`config.mk`:
```
export PLATFORM = ihp-sg13g2
export DESIGN_NAME = fetch_unit
export DESIGN_NICKNAME = d
export VERILOG_FILES = /design/src/rtl/fetch_unit.sv
export SDC_FILE = /design/constraint.sdc
export NUM_CORES = 1
export LEC_CHECK = 0
export BUFFER_PORTS_ARGS = -buffer_cell sg13g2_buf_4
export CAP_MARGIN = 20
export CORE_MARGIN = 20
export CORE_UTILIZATION = 54
export DETAILED_ROUTE_END_ITERATION = 8
export GPL_ROUTABILITY_DRIVEN = 1
export PLACE_DENSITY = 0.83
export SLEW_MARGIN = 15
export SYNTH_ARGS = -nofsm -noshare
export SYNTH_HDL_FRONTEND = slang
export SYNTH_SLANG_ARGS = --single-unit
```
`constraint.sdc`:
```
create_clock -name clk -period 1.9 [get_ports clk]
set_input_delay 0.19 -clock clk [delete_from_list [all_inputs] [get_ports clk]]
set_output_delay 0.19 -clock clk [all_outputs]
set_load 0.02 [all_outputs]
```
`src/rtl/fetch_unit.sv`:
```
// Instruction-fetch stage: owns the PC, drives instruction memory and hands decode {pc, instr}.
// Optional MISALIGN_TRAP_EN: misaligned redirects halt the unit instead of being truncated.
module fetch_unit #(
    parameter int              XLEN     = 32,
    parameter logic [XLEN-1:0] RESET_PC = '0
) (
    input  logic            clk,
    input  logic            reset,
    input  logic            fetch_en,
    input  logic            halt_req,
    input  logic            redirect_valid,
    input  logic [XLEN-1:0] redirect_pc,
    output logic [XLEN-1:0] imem_addr,
    input  logic [XLEN-1:0] imem_data,
    output logic            if_valid,
    output logic [XLEN-1:0] if_pc,
    output logic [XLEN-1:0] if_instr,
    input  logic            id_ready,
    output logic            halted,
    output logic [31:0]     fetch_count,
    output logic            misaligned
);

    localparam logic [1:0] S_BOOT = 2'd0;
    localparam logic [1:0] S_RUN  = 2'd1;
    localparam logic [1:0] S_HALT = 2'd2;

    logic [1:0]      r_state;
    logic [XLEN-1:0] r_pc;
    logic [XLEN-1:0] r_req_pc;
    logic            r_req_valid;
    logic [31:0]     r_count;

    logic [XLEN-1:0] w_tgt;
    logic            w_active;
    logic            w_run;
    logic            w_misal;
    logic            w_take;
    logic            w_stall;
    logic            w_replay;

    assign w_tgt    = redirect_pc & ~{{(XLEN-2){1'b0}}, 2'b11};
    assign w_active = (r_state != S_BOOT);
    assign w_run    = (r_state == S_RUN);

`ifdef MISALIGN_TRAP_EN
    assign w_misal = redirect_valid & w_active & (redirect_pc[1:0] != 2'b00);
`else
    assign w_misal = 1'b0;
`endif

    assign w_take   = redirect_valid & w_active & ~w_misal;
    assign w_stall  = r_req_valid & ~id_ready;
    assign w_replay = w_run & ~redirect_valid & ~halt_req & w_stall;

    // Stalled requests re-present their own address so the memory keeps its data.
    always_comb begin
        imem_addr = r_pc;
        if (!w_active)
            imem_addr = RESET_PC;
        else if (w_take)
            imem_addr = w_tgt;
        else if (w_replay)
            imem_addr = r_req_pc;
    end

    assign if_valid    = r_req_valid & w_run & ~redirect_valid;
    assign if_pc       = r_req_pc;
    assign if_instr    = imem_data;
    assign halted      = (r_state == S_HALT);
    assign fetch_count = r_count;
    assign misaligned  = w_misal;

    always_ff @(posedge clk or negedge reset) begin
        if (!reset) begin
            r_state     <= S_BOOT;
            r_pc        <= RESET_PC;
            r_req_pc    <= '0;
            r_req_valid <= 1'b0;
            r_count     <= 32'd0;
        end else begin
            if (if_valid & id_ready)
                r_count <= r_count + 32'd1;
            if (!w_active) begin
                r_state <= S_RUN;
            end else if (w_misal) begin
                r_state     <= S_HALT;
                r_req_valid <= 1'b0;
            end else if (w_take) begin
                r_state     <= S_RUN;
                r_req_pc    <= w_tgt;
                r_req_valid <= 1'b1;
                r_pc        <= w_tgt + XLEN'(4);
            end else if (w_run) begin
                if (halt_req) begin
                    r_state     <= S_HALT;
                    r_req_valid <= 1'b0;
                end else if (w_stall) begin
                    r_req_valid <= 1'b1;
                end else if (fetch_en) begin
                    r_req_pc    <= r_pc;
                    r_req_valid <= 1'b1;
                    r_pc        <= r_pc + XLEN'(4);
                end else begin
                    r_req_valid <= 1'b0;
                end
            end
        end
    end

endmodule

```
==> results.md, run 1 <==
- Status: complete, but fails checks
- Failing checks: fanout limit
- Starting Density: a little under three fifths
- Post-Route WL: 24150 um
- Clock root buffer: buf_8
- Startpoint types: register
- Endpoints failing setup: 0
- TritonCTS Sinks: 95
- Setup crit end kind: register
- Critical path startpoint: r_state[1]
- Avg Cell Area, Syn: 16.35 um2
- Tapcells: 0
- DR vias/cell: 6.244
- Setup CP Type: register to register
- Initial antenna violation count: 0
- Die Y: about 180 um
- Core area: 20210 um2
- CTS max path bufs: 2
- Synthesis Warnings: 1
- Register bit total from synthesis: between 90 and 100
- Hold-fix buffers at CTS: 0
- CP cell instances: o21ai_1 -> buf_4 -> buf_1 -> buf_1 -> nand4_1 -> o21ai_1 -> nand4_1 -> xnor2_1 -> mux2_1
- Initial DRC Count: 320
- Synth cell types: 32
- Metal3 WL post-DR: 10610 um
- Slowest cell on crit path: dfrbpq_1
- Mapped Area: approximately 11000 um2
- Power per cell area: 443.7 nW/um2
- Ratio of cells with drive above 1 in the final layout: 19.41%
- Cells after DPL: 816
- Hold slack: ~0.076 ns
- Final max-slew violation count: 0
- Total number of vias: 5276
- TritonCTS clock tree: done
- Hold/Removal Path Class: input pin to register
- Number of global-route vias before repair: 5395
- Placement Cell Area: ~13000 um2
- WL Metal4: 763 um
- Final #Nets: 916
- Critical path arrival: just under 2 ns
- GRT Total Usage: 9.361%
- Worst slew margin: 88.53%
- Final setup TNS: 0 ns
- Number of H-tree levels: 4
- R2R Path Start: r_state[1]
- Final min period: 1.805 ns
- First-pass GRT wire length: roughly 37000 um
- Core Util, Final: 69.11%
- Worst Tran Pin Value: 0.2875 ns
- LEAKAGE: 508.0 nW
- Design area: 13970 um2
- Pin count of the biggest net entering global routing: 17
- Critical Path Max Stage Delay: 0.22 ns
- Die area: 34170 um2
- Worst skew pair latency: 0.30 ns
- Final hold violation count: 0
- Routed length per instance: 28.58 um
- Finished Layout Cells: roughly 850
- Synth Instances: 693
- Buffers added on ports: 129
- Placer congestion estimate: about 0.54
- Hpwl dp: 19240 um
- WP data required: ~2.1 ns
- Max-fanout violation count: 1
- Num CTS Buffers: 17
- Clock skew: 0.01880 ns
- First-pass iteration count of the detailed router: 4
- Die X: between 150 and 200 um
- Max_cap viols: 0
- Fillers: 906
- Hold Crit Start: redirect_pc[2]
- Ant. Diodes: 0
- DRT Metal2 WL: 12770 um
- # DRC: 0
- FMAX: 553.9 MHz
- IO Count: roughly 200
- Crit share post-route: 95.02%
- P&R area growth vs syn: 23.27%
- Antenna-violating nets left: 0
- GRT Residual Overflow: 0
- Sequential share of the synthesized area: between 40% and 50%
- Highest metal used: Metal5
- VDD IR max: 13170 uV
- CP max FO: 7
- Worst-path clk slew: 0.03 ns
- Row count: 37
==> cell families after synthesis <==
kind of cell	share of synthesized area [%]
and+or+nand+nor	21.44
DFF	41.08
xor gates and xnor gates	10.38
AOI/OAI and AO/OA	4.243
muxes	16.02
buffers and inverters	6.775
other	0.06406
==> area by class of cell <==
cell class,instances,area [um2],area share (%)
multi-input cells,500,5904,42.28
flip-flops and latches,95,4654,33.32
repair buffers,216,2556,18.31
clock buffers,17,749.3,5.366
inverters,11,59.88,0.4287
tie cells,5,36.29,0.2598
clock inverters,1,5.443,0.03898
==> worst max-delay path: cells and delay by family (launching register included) <==
family          cells  cell delay (ns)
compound gates      2             0.37
mux                 1             0.11
flops               1             0.22
xor+xnor            1             0.13
simple gates        2             0.38
buf+inv             3             0.47
==> metrics by stage <==
step                      worst slack, ns  total power [W]
after floorplan                    0.4102         0.003856
after global placement             0.1672         0.004318
after detailed placement           0.1185         0.004358
after CTS                         0.04137         0.006228
after global routing            -0.005619         0.006411
final                             0.09458         0.006196
==> power breakdown <==
part	total (W)	switching, W	internal [W]
combinational	0.00117	0.000546	0.000621
sequential	0.00317	0.000177	0.00299
clock	0.00186	0.000598	0.00126
total	0.00620	0.00132	0.00487
==> timing repair <==
item,in CTS,in global routing
endpoints found under the setup margin,19,25
gates resized for setup,1,6
setup buffers,1,10
pin swaps,0,4
==> state kept, by name (all words and copies together) (netlist names) <==
| register | count |
|---|---|
| fetch_count | 32 |
| r_pc | 30 |
| if_pc | 30 |
| r_req_valid | 1 |
| r_state | 2 |
==> Yosys cell counts <==
| cell | n | area share (%) |
|---|---|---|
| nand2_1 | 47 | 3.0 |
| nor2b_1 | 34 | 2.7 |
| inv_1 | 11 | 0.53 |
| nor4_2 | 1 | 0.19 |
| nor3_2 | 1 | 0.14 |
| buf_2 | 7 | 0.56 |
| and2_1 | 17 | 1.4 |
| and4_1 | 7 | 0.90 |
| or2_1 | 4 | 0.32 |
| nand4_1 | 24 | 2.3 |
| a21oi_1 | 17 | 1.4 |
| or4_1 | 2 | 0.26 |
| nand2b_1 | 5 | 0.40 |
| a221oi_1 | 3 | 0.38 |
| buf_4 | 3 | 0.38 |
| dfrbpq_1 | 95 | 41 |
| xor2_1 | 18 | 2.3 |
| buf_8 | 3 | 0.62 |
| and3_1 | 9 | 1.0 |
| a22oi_1 | 3 | 0.29 |
| tielo | 1 | 0.064 |
| a21o_1 | 4 | 0.45 |
| mux2_1 | 100 | 16 |
| o21ai_1 | 22 | 1.8 |
| xnor2_1 | 63 | 8.1 |
| nor2b_2 | 1 | 0.11 |
| nor3_1 | 32 | 2.6 |
| nand3_1 | 33 | 2.6 |
| buf_1 | 73 | 4.7 |
| or3_1 | 1 | 0.11 |
| nor4_1 | 2 | 0.19 |
| nor2_1 | 50 | 3.2 |
==> placed cells by master (no fill, tap or decap), types with 7 or more instances in the layout <==
master,count
and3_1,9
xor2_1,18
nand4_1,24
nor3_1,32
mux2_1,100
buf_4,134
and2_1,17
a21oi_1,17
xnor2_1,63
o21ai_1,22
nor2b_1,34
buf_1,73
nand2_1,46
inv_1,12
and4_1,7
dfrbpq_1,95
buf_16,16
nand3_1,33
nor2_1,50
buf_2,9
==> worst paths after layout <==
check | to | slack, ns | depth (start not counted)
worst max-delay path | r_pc[30] | 0.09 | 9
worst min-delay path | r_pc[2] | 0.08 | 2
worst max register to register | r_pc[30] | 0.09 | 9
worst min register to register | fetch_count[31] | 0.28 | 1
max in group asynchronous | r_pc[24] | 1.17 | 4
min in group asynchronous | if_pc[31] | 0.11 | 1
==> per-layer routing <==
layer	up-vias	track usage, %
Metal5	-	0
Metal4	2	0.2657
Metal3	135	14.57
Metal2	2442	23.68
Metal1	2697	-
(Power assumes the default switching activity.)
==> inputs of run 2 (changes only) <==
Settings changed: CORE_UTILIZATION 54 to 49, GPL_TIMING_DRIVEN from default to 0, PLACE_DENSITY 0.83 to 0.79.
Clock period 1.9 ns to 1.6 ns, I/O delays scaled along.
==> results.md, run 2 (same netlist as run 1, synthesis figures left out) <==
- Final hold violation count: 0
- FMAX: between 500 and 600 MHz
- Ant. Diodes: 0
- LEAKAGE: approximately 560 nW
- Critical Path Max Stage Delay: between 0.2 and 0.3 ns
- Fin worst setup slack: -0.08057 ns
- Pin count of the biggest net entering global routing: 17
- Metal4 usage: 0.2078%
- Endpoints failing setup: 16
- CP delay by family, top: buffers and inverters
- Max reg flops: 32
- CP max FO: 8
- Hold-fix buffers at CTS: 0
- Initial DRC Count: roughly 320
- Ratio of cells with drive above 1 in the final layout: 29.17%
- Critical path arrival: between 1.5 and 2 ns
- Num CTS Buffers: 17
- TritonCTS Sinks: 95
- Tapcells: 0
- Slowest cell on crit path: or4_1
- RSZ-0062 raised after global routing: true
- Metal2 Use GR: about a quarter
- VDD IR max: roughly 6300 uV
- Worst Tran Pin Value: 0.2602 ns
- Most used routing layer: Metal2
- Fillers: 973
- Failing checks: fanout limit, setup timing
- TritonCTS clock tree: done
- First-pass GRT wire length: 43590 um
- Core area: 22360 um2
- Clock skew: between 0.01 and 0.015 ns
- Row count: 39
- IO Count: 201
- Die X: 192.1 um
- Final min period: between 1.5 and 2 ns
- Antenna-violating nets left: 0
- Buffers added on ports: 157
- Hpwl dp: 23150 um
- Most common cell after layout, fill and taps aside: buf_4
- First-pass iteration count of the detailed router: 5
- Sum of buffers and inverters on the critical path: 4
- Final max-slew violation count: 0
- Initial antenna violation count: 0
- Setup crit end kind: register
- Placer congestion estimate: ~0.63
- Number of H-tree levels: 4
- Core Util, Final: a little under three quarters
- Power per cell area: 479.5 nW/um2
- P&R area growth vs syn: 40.57%
- Worst skew pair latency: ~0.3 ns
- CP cell instances: o21ai_1 -> buf_2 -> or4_1 -> a221oi_1 -> buf_4 -> buf_8 -> buf_1 -> nand2_2 -> xnor2_1 -> mux2_1
- GRT Total Usage: 10.63%
- Number of global-route vias before repair: 5813
- Crit share post-route: 105.0%
- Setup CP Type: register to register
- Status: complete, but fails checks
- Startpoint types: register
- Routed length per instance: roughly 32 um
- Hold/Removal Path Class: input pin to register
- DR vias/cell: 6.156
- CTS max path bufs: 2
- Worst slew margin: 89.62%
- Clock root buffer: buf_8
- # DRC: 0
- GRT Residual Overflow: 0
- Die Y: 192.1 um
- Worst-path clk slew: approximately 0.030 ns
- Die area: 36890 um2
- WP data required: 1.79 ns
- Total number of vias: 5910
- Max_cap viols: 0
- Max-fanout violation count: 1
- Worst Setup Slack post-DPL: -0.5761 ns
- Final #Nets: 1031
- Metal3 Use GR: about 17%
- Post-Route WL: between 30000 and 40000 um
- Most frequent cells in the layout: 168 x buf_4, 115 x buf_1, 100 x mux2_1, 93 x dfrbpq_1, 63 x xnor2_1
- Starting Density: 50.67%
[run 2: cell type report]
type | count | area, um2 | share of cell area, %
tie | 5 | 36.29 | 0.2279
buffer | 83 | 749.3 | 4.705
clock buffer | 17 | 749.3 | 4.705
timing repair buffer | 248 | 3504 | 22.00
sequential | 95 | 4658 | 29.25
inverter | 11 | 59.88 | 0.3760
multi-input combinational | 500 | 6164 | 38.70
clock inverter | 1 | 5.443 | 0.03418
[run 2: metal layers]
metal | wire, um | up-vias
Metal5 | 29 | -
Metal4 | 1450 | 4
Metal3 | 13860 | 209
Metal2 | 15190 | 2747
Metal1 | - | 2950
[run 2: timing repair]
action,CTS,global route
setup endpoints to repair,85,88
pin swaps,14,30
gates resized for setup,97,44
hold endpoints to repair,0,0
setup buffers,22,19
[run 2: metrics by stage]
step	hold WS (ns)	TNS (ns)	power (W)	instance area (um2)	instances
CTS	0.03247	-1.017	0.007615	15510	942
global route	0.02481	-3.872	0.007879	15930	960
finish	0.04756	-0.4399	0.007637	15930	960
detailed placement	0.2750	-23.51	0.005302	14000	904
floorplan	0.2556	0	0.004579	11360	697
global placement	0.2741	-3.983	0.005243	13640	854
[run 2: tightest hold or removal path, stage by stage]
cell and delay (ns):
buf_4 0.07, nand2_1 0.04, o21ai_1 0.04
[run 2: final timing paths]
kind,slack (ns),depth (start not counted),endpoint,start
hold / removal,0.05,3,if_pc[17],redirect_pc[17]
min in group asynchronous,0.36,3,r_pc[5],reset
setup reg to reg,-0.08,10,r_pc[14],r_state[0]
max in group asynchronous,0.59,5,fetch_count[10],reset
setup / recovery,-0.08,10,r_pc[14],r_state[0]
hold reg to reg,0.28,1,fetch_count[31],fetch_count[31]
[run 2: power by group]
part / internal [W] / total (W) / switching [W]
combinational: 0.000876 / 0.00166 / 0.000781
clock: 0.00150 / 0.00223 / 0.000728
sequential: 0.00356 / 0.00375 / 0.000198
==> inputs of run 3 (changes only) <==
Settings changed: REMOVE_ABC_BUFFERS from default to 1.
==> results.md, run 3 (same netlist as run 1, synthesis figures left out) <==
- Setup crit end kind: register
- Number of H-tree levels: 4
- Crit share post-route: 108.2%
- TritonCTS Sinks: 95
- DR vias/cell: 6.461
- Tapcells: 0
- Starting Density: 50.67%
- Sum of buffers and inverters on the critical path: 6
- Finished Layout Cells: 878
- Critical Path Max Stage Delay: 0.19 ns
- Critical path arrival: roughly 1.9 ns
- Die area: ~37000 um2
- Ant. Diodes: 0
- Hold slack: 0.04083 ns
- GRT Total Usage: 10.22%
- CP delay by family, top: buffers and inverters
- Die X: around 190 um
- First-pass iteration count of the detailed router: 5
- CP cell instances: o21ai_1 -> buf_2 -> buf_8 -> buf_16 -> buf_16 -> nand4_1 -> buf_1 -> a221oi_1 -> buf_2 -> nand4_1 -> xnor2_1 -> mux2_1
- Row count: 39
- Most common cell after layout, fill and taps aside: buf_4
- Worst Setup Slack post-DPL: -1.071 ns
- Initial DRC Count: 373
- Max-fanout violation count: 1
- Final #Nets: 949
- Routed length per instance: 32.45 um
- Setup CP Type: register to register
- CP max FO: 6
- Most frequent cells in the layout: 137 x buf_4, 99 x mux2_1, 93 x dfrbpq_1, 70 x buf_1, 63 x xnor2_1
- Endpoints failing setup: 32
- Pin count of the biggest net entering global routing: 17
- Core area: 22360 um2
- Pwr Total: 0.007566 W
- Final min period: 1.732 ns
- Number of global-route vias before repair: 5704
- Max_cap viols: 0
- IO Count: 201
- Clock skew: 0.007043 ns
- Startpoint types: register
- Fin worst setup slack: -0.1317 ns
- Slowest cell on crit path: dfrbpq_2
- Hold/Removal Path Class: input pin to register
- Initial antenna violation count: 0
- Max reg flops: 32
- Antenna-violating nets left: 0
- Total number of vias: about 5700
- Status: complete, but fails checks
- TritonCTS clock tree: done
- Cells after DPL: 811
- Worst-path clk slew: 0.03 ns
- Num CTS Buffers: 17
- Final hold violation count: 0
- Worst Tran Pin Value: 0.2947 ns
- CTS max path bufs: 2
- Hpwl dp: 21580 um
- Ratio of cells with drive above 1 in the final layout: approximately 30%
- WP data required: 1.78 ns
- Placer congestion estimate: 0.5463
- P&R area growth vs syn: 33.31%
- LEAKAGE: 587.8 nW
- # DRC: 0
- Final setup TNS: -1.775 ns
- Buffers added on ports: 129
- Post-Route WL: roughly 28000 um
- First-pass GRT wire length: 42150 um
- Power per cell area: 500.9 nW/um2
- Worst slew margin: between 80% and 90%
- Final max-slew violation count: 0
- GRT Residual Overflow: 0
- VDD IR max: about 7300 uV
- FMAX: 577.5 MHz
- Die Y: 192.1 um
- Clock root buffer: buf_8
- RSZ-0062 raised after global routing: true
- Failing checks: fanout limit, setup timing
- Worst skew pair latency: 0.30 ns
## run 3: cell types whose count changed in the layout (fill, tap and decap cells not counted), moves of 3 or more
cell,change
nand2_2,-3
buf_4,-31
nor2_2,+16
nor2_1,-16
buf_1,-45
nand2_1,+3
buf_8,-5
## run 3: cell type report
type,instances,area (um2)
tie,5,36.29
multi-input combinational,500,6209
timing repair buffer,249,3386
sequential,95,4658
clock inverter,1,5.443
fill,1047,7258
inverter,11,59.88
clock buffer,17,749.3
## run 3: path summary, 6_finish.rpt
kind	startpoint	end	slack, ns	cells past startpoint
max	r_state[1]	r_pc[23]	-0.13	12
min	redirect_pc[2]	r_pc[2]	0.04	2
max reg2reg	r_state[1]	r_pc[23]	-0.13	12
min reg2reg	fetch_count[31]	fetch_count[31]	0.28	1
max in group asynchronous	reset	if_pc[22]	0.84	4
min in group asynchronous	reset	r_pc[20]	0.20	2
## run 3: timing repair
item,4_1_cts,5_1_grt
setup buffers,38,16
gates resized for setup,104,41
pin swaps,21,28
endpoints found under the setup margin,77,65
hold buffers,0,0
## run 3: power by group
group	internal, W	total, W	switching (W)
registers	0.00356	0.00377	0.000212
logic	0.000837	0.00157	0.000729
clock network	0.00150	0.00223	0.000732
## run 3: through the flow
| stage | utilization, % | cell area, um2 |
|---|---|---|
| floorplan | - | 10650 |
| global placement | 56.00 | 12520 |
| detailed placement | 58.31 | 13040 |
| CTS | 65.82 | 14720 |
| global route | 67.54 | 15100 |
| finish | 67.54 | 15100 |
## run 3: metal layers
metal / global-route usage [%] / routed length, um / share of wire, %
Metal5: 0.3822 / 342 / 1.2
Metal4: 0.02445 / 603 / 2.1
Metal3: 15.79 / 12320 / 43
Metal2: 25.77 / 15230 / 53
